[src/rtl/eth_pkg.sv]
// Shared Ethernet path definitions: packet type codes, ARP opcodes, broadcast MAC.
package eth_pkg;

  typedef enum logic [3:0] {
    PKT_NONE     = 4'd0,
    PKT_ARP_REQ  = 4'd1,
    PKT_ARP_RESP = 4'd2,
    PKT_UDP      = 4'd3
  } pkt_type_e;

  localparam logic [1:0]  ARP_OP_REQ  = 2'd1;
  localparam logic [1:0]  ARP_OP_RESP = 2'd2;
  localparam logic [47:0] MAC_BCAST   = 48'hFFFF_FFFF_FFFF;

endpackage

[src/rtl/eth_arp_entry.sv]
// One ARP cache entry: resolved MAC, refresh period counter, and miss/expiry tracking.
module eth_arp_entry
  import eth_pkg::*;
#(
  parameter int unsigned ARP_PERIOD_MS = 3000,
  parameter int unsigned ARP_MISS_MAX  = 3
) (
  input  logic        clk,
  input  logic        rst_n,
  input  logic        tick_i,
  input  logic [31:0] tgt_ip_i,
  input  logic [1:0]  arp_op_i,
  input  logic [47:0] arp_mac_i,
  input  logic [31:0] arp_ip_i,
  input  logic        req_sent_i,
  output logic        valid_o,
  output logic        valid_d_o,
  output logic        need_d_o,
  output logic [47:0] mac_d_o
);

  localparam logic [15:0] PER_LAST = 16'(ARP_PERIOD_MS - 1);
  localparam logic [3:0]  MISS_LIM = 4'(ARP_MISS_MAX);

  logic [47:0] mac_q, mac_d;
  logic        valid_q, valid_d, need_q, need_d, wait_q, wait_d;
  logic [3:0]  miss_q, miss_d;
  logic [15:0] per_q, per_d;

  always_comb begin
    mac_d   = mac_q;
    valid_d = valid_q;
    need_d  = need_q;
    wait_d  = wait_q;
    miss_d  = miss_q;
    per_d   = per_q;
    if (tick_i) begin
      if (per_q == PER_LAST) begin
        per_d  = '0;
        need_d = 1'b1;
        if (wait_q) begin
          if (miss_q != 4'hF) miss_d = miss_q + 4'd1;
          if (miss_d >= MISS_LIM) valid_d = 1'b0;
        end
      end else begin
        per_d = per_q + 16'd1;
      end
    end
    if (req_sent_i) begin
      need_d = 1'b0;
      wait_d = 1'b1;
      per_d  = '0;
    end
    // A matching response overrides any expiry outcome in the same cycle.
    if (arp_op_i == ARP_OP_RESP && arp_ip_i == tgt_ip_i) begin
      mac_d   = arp_mac_i;
      valid_d = 1'b1;
      wait_d  = 1'b0;
      miss_d  = '0;
    end
  end

  always_ff @(posedge clk or negedge rst_n) begin
    if (!rst_n) begin
      mac_q   <= '0;
      valid_q <= 1'b0;
      need_q  <= 1'b1;
      wait_q  <= 1'b0;
      miss_q  <= '0;
      per_q   <= '0;
    end else begin
      mac_q   <= mac_d;
      valid_q <= valid_d;
      need_q  <= need_d;
      wait_q  <= wait_d;
      miss_q  <= miss_d;
      per_q   <= per_d;
    end
  end

  assign valid_o   = valid_q;
  assign valid_d_o = valid_d;
  assign need_d_o  = need_d;
  assign mac_d_o   = mac_d;

endmodule

[src/rtl/eth_tx_sched.sv]
// Transmit scheduler: ms tick, ARP responder slot, per-target cache entries and the
// priority arbiter that picks the next packet for eth_send on each idle slot.
module eth_tx_sched
  import eth_pkg::*;
#(
  parameter int unsigned CLK_HZ        = 100000000,
  parameter int unsigned N_TGT         = 2,
  parameter int unsigned ARP_PERIOD_MS = 3000,
  parameter int unsigned ARP_MISS_MAX  = 3,
  localparam int unsigned IW = (N_TGT > 1) ? $clog2(N_TGT) : 1
) (
  input  logic                 clk,
  input  logic                 rst_n,
  input  logic [32*N_TGT-1:0]  i_tgt_ip,
  input  logic [1:0]           i_arp_op,
  input  logic [47:0]          i_arp_mac,
  input  logic [31:0]          i_arp_ip,
  input  logic [N_TGT-1:0]     i_udp_req,
  input  logic                 i_tx_sop,
  input  logic                 i_tx_eop,
  output logic [3:0]           o_pkt_type,
  output logic [47:0]          o_tgt_mac,
  output logic [31:0]          o_tgt_ip,
  output logic [IW-1:0]        o_tgt_idx,
  output logic [N_TGT-1:0]     o_valid,
  output logic                 o_ms_tick
);

  localparam int unsigned TICK_N = CLK_HZ / 1000;

  logic [31:0]   tick_cnt_q;
  logic          tick_q;
  pkt_type_e     type_q, type_d;
  logic [47:0]   mac_q, mac_d, rmac_q, rmac_d;
  logic [31:0]   ip_q, ip_d, rip_q, rip_d;
  logic [IW-1:0] idx_q, idx_d, rr_q, rr_d, ki, rk;
  logic          idle_q, idle_d, resp_pend_q, resp_pend_d, found;

  logic [N_TGT-1:0] req_sent, ent_valid_q, ent_valid_d, ent_need_d;
  logic [47:0]      ent_mac_d [N_TGT];
  logic [31:0]      tgt_ip_a  [N_TGT];

  always_ff @(posedge clk or negedge rst_n) begin
    if (!rst_n) begin
      tick_cnt_q <= '0;
      tick_q     <= 1'b0;
    end else if (tick_cnt_q == 32'(TICK_N - 1)) begin
      tick_cnt_q <= '0;
      tick_q     <= 1'b1;
    end else begin
      tick_cnt_q <= tick_cnt_q + 32'd1;
      tick_q     <= 1'b0;
    end
  end

  for (genvar k = 0; k < N_TGT; k++) begin : g_ent
    assign tgt_ip_a[k] = i_tgt_ip[32*k +: 32];
    assign req_sent[k] = i_tx_sop && (type_q == PKT_ARP_REQ) && (idx_q == IW'(k));

    eth_arp_entry #(
      .ARP_PERIOD_MS(ARP_PERIOD_MS),
      .ARP_MISS_MAX (ARP_MISS_MAX)
    ) u_ent (
      .clk       (clk),
      .rst_n     (rst_n),
      .tick_i    (tick_q),
      .tgt_ip_i  (i_tgt_ip[32*k +: 32]),
      .arp_op_i  (i_arp_op),
      .arp_mac_i (i_arp_mac),
      .arp_ip_i  (i_arp_ip),
      .req_sent_i(req_sent[k]),
      .valid_o   (ent_valid_q[k]),
      .valid_d_o (ent_valid_d[k]),
      .need_d_o  (ent_need_d[k]),
      .mac_d_o   (ent_mac_d[k])
    );
  end

  always_comb begin
    idle_d = idle_q;
    if (i_tx_eop)      idle_d = 1'b1;
    else if (i_tx_sop) idle_d = 1'b0;
    resp_pend_d = resp_pend_q;
    rmac_d      = rmac_q;
    rip_d       = rip_q;
    if (i_tx_sop && type_q == PKT_ARP_RESP) resp_pend_d = 1'b0;
    if (i_arp_op == ARP_OP_REQ) begin
      resp_pend_d = 1'b1;
      rmac_d      = i_arp_mac;
      rip_d       = i_arp_ip;
    end
    rr_d = rr_q;
    if (i_tx_sop && type_q == PKT_UDP) rr_d = IW'((32'(idx_q) + 32'd1) % N_TGT);
  end

  // Arbiter works on next-state values so an input event shows up one cycle later.
  always_comb begin
    type_d = type_q;
    mac_d  = mac_q;
    ip_d   = ip_q;
    idx_d  = idx_q;
    found  = 1'b0;
    ki     = '0;
    rk     = '0;
    if (idle_d) begin
      type_d = PKT_NONE;
      idx_d  = '0;
      if (resp_pend_d) begin
        type_d = PKT_ARP_RESP;
        mac_d  = rmac_d;
        ip_d   = rip_d;
        found  = 1'b1;
      end
      for (int unsigned k = 0; k < N_TGT; k++) begin
        ki = IW'(k);
        if (!found && ent_need_d[ki]) begin
          type_d = PKT_ARP_REQ;
          idx_d  = ki;
          ip_d   = tgt_ip_a[ki];
          mac_d  = ent_valid_d[ki] ? ent_mac_d[ki] : MAC_BCAST;
          found  = 1'b1;
        end
      end
      for (int unsigned j = 0; j < N_TGT; j++) begin
        rk = IW'((32'(rr_d) + j) % N_TGT);
        if (!found && ent_valid_d[rk] && i_udp_req[rk]) begin
          type_d = PKT_UDP;
          idx_d  = rk;
          ip_d   = tgt_ip_a[rk];
          mac_d  = ent_mac_d[rk];
          found  = 1'b1;
        end
      end
    end
  end

  always_ff @(posedge clk or negedge rst_n) begin
    if (!rst_n) begin
      type_q      <= PKT_NONE;
      mac_q       <= MAC_BCAST;
      ip_q        <= '0;
      idx_q       <= '0;
      rr_q        <= '0;
      idle_q      <= 1'b1;
      resp_pend_q <= 1'b0;
      rmac_q      <= '0;
      rip_q       <= '0;
    end else begin
      type_q      <= type_d;
      mac_q       <= mac_d;
      ip_q        <= ip_d;
      idx_q       <= idx_d;
      rr_q        <= rr_d;
      idle_q      <= idle_d;
      resp_pend_q <= resp_pend_d;
      rmac_q      <= rmac_d;
      rip_q       <= rip_d;
    end
  end

  assign o_pkt_type = type_q;
  assign o_tgt_mac  = mac_q;
  assign o_tgt_ip   = ip_q;
  assign o_tgt_idx  = idx_q;
  assign o_valid    = ent_valid_q;
  assign o_ms_tick  = tick_q;

endmodule

[config.mk]
export PLATFORM = asap7
export DESIGN_NAME = eth_tx_sched
export DESIGN_NICKNAME = d
export VERILOG_FILES = /design/src/rtl/eth_pkg.sv /design/src/rtl/eth_arp_entry.sv /design/src/rtl/eth_tx_sched.sv
export SDC_FILE = /design/constraint.sdc
export NUM_CORES = 1
export LEC_CHECK = 0
export BUFFER_PORTS_ARGS = -buffer_cell BUFx2_ASAP7_75t_R
export CAP_MARGIN = 25
export CORE_ASPECT_RATIO = 0.7
export CORE_MARGIN = 0.75
export CORE_UTILIZATION = 55
export CORNER = BC
export DETAILED_ROUTE_END_ITERATION = 8
export GPL_TIMING_DRIVEN = 0
export PLACE_DENSITY = 0.76
export REMOVE_ABC_BUFFERS = 1
export SETUP_SLACK_MARGIN = 20.0
export SLEW_MARGIN = 10
export SYNTH_ARGS = -nofsm -noshare
export SYNTH_HDL_FRONTEND = slang
export SYNTH_HIERARCHICAL = 1
export SYNTH_MINIMUM_KEEP_SIZE = 0
export SYNTH_SLANG_ARGS = --single-unit
[constraint.sdc]
# times in ps, capacitances in fF
create_clock -name clk -period 550 [get_ports clk]
set_input_delay 110 -clock clk [delete_from_list [all_inputs] [get_ports clk]]
set_output_delay 110 -clock clk [all_outputs]
set_load 1 [all_outputs]
==> results.sh, run 1 <==
export IMPL_status="complete, no violations"
export IMPL_top_level_ports=240
export IMPL_grt_max_degree=105
export IMPL_num_vias=29300
export IMPL_synthFlopType="DFFASRHQNx1"
export IMPL_cts_root_buf="BUFx8"
export IMPL_wl_per_cell_um=3.17
export IMPL_required_ps=606
export IMPL_clock_sinks=341
export IMPL_syn_to_final_growth_pct=14.0
export IMPL_drt_wl_total_um=10000
export IMPL_worst_slew_pin_slew_ps=236
export IMPL_die_area_um2=685
export IMPL_ant_nets=0
export IMPL_cp_start_kind="input pin"
export IMPL_dr_pass1_iters=5
export IMPL_hold_viol=0
export IMPL_gr_usage_all_layers=0.169
export IMPL_cts_hold_buf=0
export IMPL_drcViolationCount=0
export IMPL_highest_layer="M6"
export IMPL_clk_pin_slew_worst_paths_ps=14
export IMPL_cts_max_path_buffers=3
export IMPL_diodes=0
export IMPL_clk_latency_ps=72
export IMPL_post_dp_hpwl_um=6150
export IMPL_ys_seq_area_frac=0.387
export IMPL_place_gp_congestion=0.574
export IMPL_ys_warnings_count=34
export IMPL_start_util=0.553
export IMPL_async_flop_share=1.00
export IMPL_total_leakage_power_nw=218
export IMPL_final_common_cell="INVx1"
export IMPL_coreArea_um2=604
export IMPL_relSlewSlack=0.262
export IMPL_finalCritPeriodShare=0.980
export IMPL_rr_worst_depth=12
export IMPL_max_freq_mhz=1850
export IMPL_dr_wl_m3_um=4680
export IMPL_postSynthCellCount=2530
export IMPL_drtIter0Drc=1002
export IMPL_slowest_stage="OA211x2"
export IMPL_grt_pass1_wl_um=14700
export IMPL_vias_per_cell=9.26
export IMPL_worstSetupEndpointType="register"
export IMPL_arrival_ps=596
export IMPL_drive_above_1_share=0.280
export IMPL_setup_viol=0
export IMPL_chipHeight_um=22.1
export IMPL_wl_m4_um=1980
export IMPL_finalNetCount=3111
export IMPL_hold_path_depth=1
export IMPL_cap_violations=0
export IMPL_drv_slew=0
export IMPL_rsz0062_at_grt="no"
export IMPL_fillerInstances=3100
export IMPL_period_minus_slack_ps=539
export IMPL_rows=76
export IMPL_finalSetupTns_ps=0
export IMPL_pwr_density_cell_mw_per_mm2=6860
export IMPL_yosys_register_bits=341
export IMPL_cp_max_fo=37
export IMPL_m2_length_um=2890
export IMPL_critical_path_max_stage_delay_ps=48
export IMPL_syn_area_um2=334
export IMPL_path_class="input pin to register"
export IMPL_layout_common_cells="INVx1 (373), DFFASRHQNx1 (341), TIEHIx1 (341)"
export IMPL_syn_area_per_cell_um2=0.132
export IMPL_grt_overflow=0
export IMPL_finish_utilization=0.631
export IMPL_cts_buffers=19
export IMPL_power_total_mw=2.61
export IMPL_grt_pass1_vias=26200
export IMPL_htreeDepth=1
export IMPL_vdd_drop_max_mv=3.07
export IMPL_synth_cell_types=39
export IMPL_cts_tree="done"
export IMPL_die_w_um=31.0
export IMPL_skew_ps=9.51
export IMPL_port_buffers=237
export IMPL_hp_class="register to register"
export IMPL_crit_chain="BUFx3 -> BUFx16f -> OA211x2 -> AND4x1 -> AND4x2 -> BUFx16f -> AND2x2 -> AO21x2 -> AND2x2 -> OR4x1 -> AOI21x1 -> BUFx12 -> BUFx12 -> BUFx6f -> AND4x1 -> AOI221x1"
==> cell type report <==
| cell class | instances | area (um2) | area share |
|---|---|---|---|
| multi-input cells | 1579 | 172 | 0.452 |
| flip-flops and latches | 341 | 129 | 0.339 |
| repair buffers | 300 | 34.7 | 0.0912 |
| inverters | 375 | 16.4 | 0.0431 |
| tie cells | 343 | 15.0 | 0.0394 |
| clock buffers | 26 | 6.85 | 0.0180 |
| well taps | 191 | 5.57 | 0.0146 |
| clock inverters | 5 | 0.729 | 0.00191 |
==> synthesized netlist by cell type, drive strengths merged (48+ instances only) <==
master / count / share of area
AND2: 74 / 0.020
AND3: 71 / 0.019
AND4: 92 / 0.028
AND5: 51 / 0.018
AO21: 293 / 0.077
AO221: 50 / 0.022
AOI22: 60 / 0.026
AOI221: 49 / 0.030
BUF: 236 / 0.051
DFFASRHQN: 341 / 0.39
INV: 375 / 0.049
NAND2: 87 / 0.023
OA21: 183 / 0.056
OA33: 48 / 0.021
OR3: 253 / 0.067
==> power by group <==
group / switching (mW) / total, mW / leakage, nW / internal (mW)
combinational: 0.511 / 0.953 / 172 / 0.442
sequential: 0.0861 / 0.952 / 38.5 / 0.866
clock: 0.350 / 0.707 / 7.22 / 0.357
==> cell families after synthesis <==
group | count (synthesis) | share of synthesized area
xor gates and xnor gates | 63 | 0.0303
other | 4 | 0.000524
and+or+nand+nor | 688 | 0.193
AOI/OAI and AO/OA | 823 | 0.289
DFF | 341 | 0.387
buffers and inverters | 611 | 0.101
==> worst paths after layout <==
check | startpoint | end | slack [ps]
max | i_arp_op[1] | o_tgt_mac[12]$_DFFE_PN1P_ | 11
min | rmac_q[20]$_DFF_PN0_ | rmac_q[20]$_DFF_PN0_ | 38
max reg2reg | o_pkt_type[0]$_DFFE_PN0P_ | o_tgt_mac[12]$_DFFE_PN1P_ | 77
min reg2reg | rmac_q[20]$_DFF_PN0_ | rmac_q[20]$_DFF_PN0_ | 38
max in group asynchronous | rst_n | o_tgt_mac[29]$_DFFE_PN1P_ | 279
min in group asynchronous | rst_n | g_ent[0].u_ent/per_q[5]$_DFFE_PN0P_ | 41
==> state kept, by name, indices dropped and copies added (netlist names) <==
register             cells
g_ent.u_ent/mac_q       96
g_ent.u_ent/miss_q       8
g_ent.u_ent/need_q       2
g_ent.u_ent/per_q       32
g_ent.u_ent/valid_o      2
g_ent.u_ent/wait_q       2
idle_q                   1
o_ms_tick                1
o_pkt_type               2
o_tgt_idx                1
o_tgt_ip                32
o_tgt_mac               48
resp_pend_q              1
rip_q                   32
rmac_q                  48
rr_q                     1
tick_cnt_q              32
==> per-stage QoR <==
stage / instance area [um2] / instances / setup WS (ps) / hold slack (ps)
3_3_place_gp: 355 / 3061 / -640 / 37.2
4_1_cts: 380 / 3153 / 41.6 / 38.0
2_1_floorplan: 332 / 2633 / -224 / 36.3
6_report: 381 / 3160 / 10.8 / 38.3
5_1_grt: 381 / 3160 / 24.4 / 38.4
3_5_place_dp: 371 / 3115 / -267 / 37.8
==> critical path: cells and delay by family <==
| kind | cells | cell delay (ps) |
|---|---|---|
| simple gates | 6 | 147 |
| buf+inv | 6 | 149 |
| compound gates | 4 | 132 |
==> timing repair <==
| action | CTS | global route |
|---|---|---|
| gates cloned | 4 | 1 |
| pin swaps | 2 | 3 |
| setup endpoints to repair | 82 | 12 |
| resized for setup | 12 | 0 |
| setup buffers | 3 | 4 |
==> metal layers <==
metal | up-vias | GRT usage
M1 | 9621 | -
M2 | 15500 | 0.381
M3 | 3594 | 0.340
M4 | 537 | 0.0667
M5 | 10 | 0.0403
M6 | 0 | 0.00117
M7 | - | 0
(Power assumes the default switching activity.)
==> run 2, diff against run 1 <==
clock period = 560 ps   (was 550 ps; I/O delays follow)
==> run 2 against run 1 <==
Power shrank 1.9%. Critical endpoint is now o_tgt_ip[16]$_DFFE_PN0P_. Register-to-register slack improved by 11 ps. Critical path type unchanged. Clock skew down 0.43 ps. Critical path depth unchanged. Wire length decreased by 0.43%. Non-clock buffer count is 1 lower. First-iteration DRC count is 0.40% lower. Core utilization barely moved.
==> results.sh, run 2 (same netlist as run 1, synthesis figures left out) <==
export IMPL_place_gp_congestion=0.574
export IMPL_drcViolationCount=0
export IMPL_drt_wl_total_um=9960
export IMPL_clockPowerShare=0.270
export IMPL_port_buffers=237
export IMPL_hp_class="register to register"
export IMPL_drv_slew=0
export IMPL_grt_pass1_vias=26200
export IMPL_syn_to_final_growth_pct=14.0
export IMPL_pwr_share_seq=0.365
export IMPL_whs_ps=38.2
export IMPL_clk_latency_ps=72
export IMPL_p_int_mw=1.64
export IMPL_finalNetCount=3109
export IMPL_dr_pass1_iters=4
export IMPL_vias_per_cell=9.21
export IMPL_wl_per_cell_um=3.15
export IMPL_clk_pin_slew_worst_paths_ps=14
export IMPL_die_w_um=31.0
export IMPL_cts_tree="done"
export IMPL_die_area_um2=685
export IMPL_total_leakage_power_nw=218
export IMPL_finalCritPeriodShare=0.979
export IMPL_cts_buffers=19
export IMPL_period_minus_slack_ps=548
export IMPL_place_inst=3115
export IMPL_comb_power_share=0.365
export IMPL_cts_max_path_buffers=3
export IMPL_dpl_worst_slack_ps=-259
export IMPL_htreeDepth=1
export IMPL_skew_ps=9.08
export IMPL_post_dp_hpwl_um=6150
export IMPL_hold_viol=0
export IMPL_switching_share=0.362
export IMPL_setup_ws_ps=11.8
export IMPL_largest_register="g_ent.u_ent/mac_q"
export IMPL_start_util=0.553
export IMPL_relSlewSlack=0.143
export IMPL_chipHeight_um=22.1
export IMPL_rsz0062_at_grt="no"
export IMPL_grt_overflow=0
export IMPL_switching_power_mw=0.928
export IMPL_cts_root_buf="BUFx8"
export IMPL_cp_max_fo=34
export IMPL_diodes=0
export IMPL_required_ps=610
export IMPL_worst_slew_pin_slew_ps=274
export IMPL_num_vias=29100
export IMPL_grt_pass1_wl_um=14700
export IMPL_ant_nets=0
export IMPL_rows=76
export IMPL_arrival_ps=598
export IMPL_finalSetupTns_ps=0
export IMPL_final_common_cell="INVx1"
export IMPL_power_total_mw=2.56
export IMPL_fillerInstances=3098
export IMPL_worstSetupEndpointType="register"
export IMPL_cap_violations=0
export IMPL_drtIter0Drc=998
export IMPL_instances_no_fill=3158
export IMPL_path_class="input pin to register"
export IMPL_status="complete, no violations"
export IMPL_max_freq_mhz=1820
export IMPL_cp_start_kind="input pin"
export IMPL_setup_viol=0
export IMPL_clock_sinks=341
export IMPL_gr_usage_all_layers=0.169
export IMPL_layout_common_cells="INVx1 (373), DFFASRHQNx1 (341), TIEHIx1 (341)"
export IMPL_drive_above_1_share=0.280
export IMPL_largest_reg_flops=96
export IMPL_coreArea_um2=604
export IMPL_top_level_ports=240
export IMPL_grt_max_degree=105
export IMPL_pwr_density_cell_mw_per_mm2=6730
export IMPL_vdd_drop_max_mv=3.02
run 2: cell types whose count changed in the layout (fill, tap and decap cells not counted), sizes merged:
cell,delta
BUF,-1
OR3,-1
run 2: power groups by stage:
stage	sequential [mW]	combinational, mW	clock [mW]
6_report	0.935	0.935	0.692
5_1_grt	0.941	0.962	0.715
4_1_cts	0.935	0.911	0.690
3_5_place_dp	0.951	0.903	0
3_3_place_gp	0.964	0.846	0
2_1_floorplan	0.939	0.593	0
run 2: what timing repair did:
item | 4_1_cts | 5_1_grt
hold buffers | 0 | 0
setup buffers | 2 | 4
cloned | 4 | 0
resized for setup | 11 | 1
pin swaps | 2 | 1
endpoints found under the setup margin | 82 | 74
run 2: cell type report:
cell class | count | area (um2) | share of cell area
Clock buffer | 26 | 6.85 | 0.0180
Inverter | 375 | 16.4 | 0.0432
Clock inverter | 5 | 0.729 | 0.00191
Multi-Input combinational cell | 1578 | 172 | 0.452
Tie cell | 343 | 15.0 | 0.0394
Tap cell | 191 | 5.57 | 0.0146
Timing Repair Buffer | 299 | 34.7 | 0.0910
Sequential cell | 341 | 129 | 0.339
run 2: worst paths after layout:
check,start,endpoint,slack [ps],cells after the start
max,i_tgt_ip[58],o_tgt_ip[16]$_DFFE_PN0P_,12,16
min,rmac_q[20]$_DFF_PN0_,rmac_q[20]$_DFF_PN0_,38,1
max reg2reg,o_pkt_type[0]$_DFFE_PN0P_,o_tgt_mac[42]$_DFFE_PN1P_,88,12
min reg2reg,rmac_q[20]$_DFF_PN0_,rmac_q[20]$_DFF_PN0_,38,1
max in group asynchronous,rst_n,o_tgt_mac[29]$_DFFE_PN1P_,269,2
min in group asynchronous,rst_n,g_ent[0].u_ent/per_q[5]$_DFFE_PN0P_,43,1
run 2: layer usage:
metal	track usage	wire length, um
M3	0.340	4660
M5	0.0403	451
M6	0.00117	10
M2	0.381	2860
M4	0.0667	1970
M7	0	0
run 2: stage by stage:
step | instance area [um2] | util
after floorplan | 332 | -
after global placement | 355 | 0.587
after detailed placement | 371 | 0.615
after CTS | 380 | 0.629
after global routing | 381 | 0.631
final | 381 | 0.631
run 2: worst max-delay path, cell delays in order:
cell     delay, ps
BUFx2           15
INVx1           12
OA222x2         29
AND4x1          24
AND4x2          52
BUFx16f         28
AND2x2          36
AO21x2          32
NAND2x1         12
OR3x4           51
AOI21x1         21
BUFx10          24
BUFx12          22
BUFx12          23
OA211x2         24
OA22x2          17
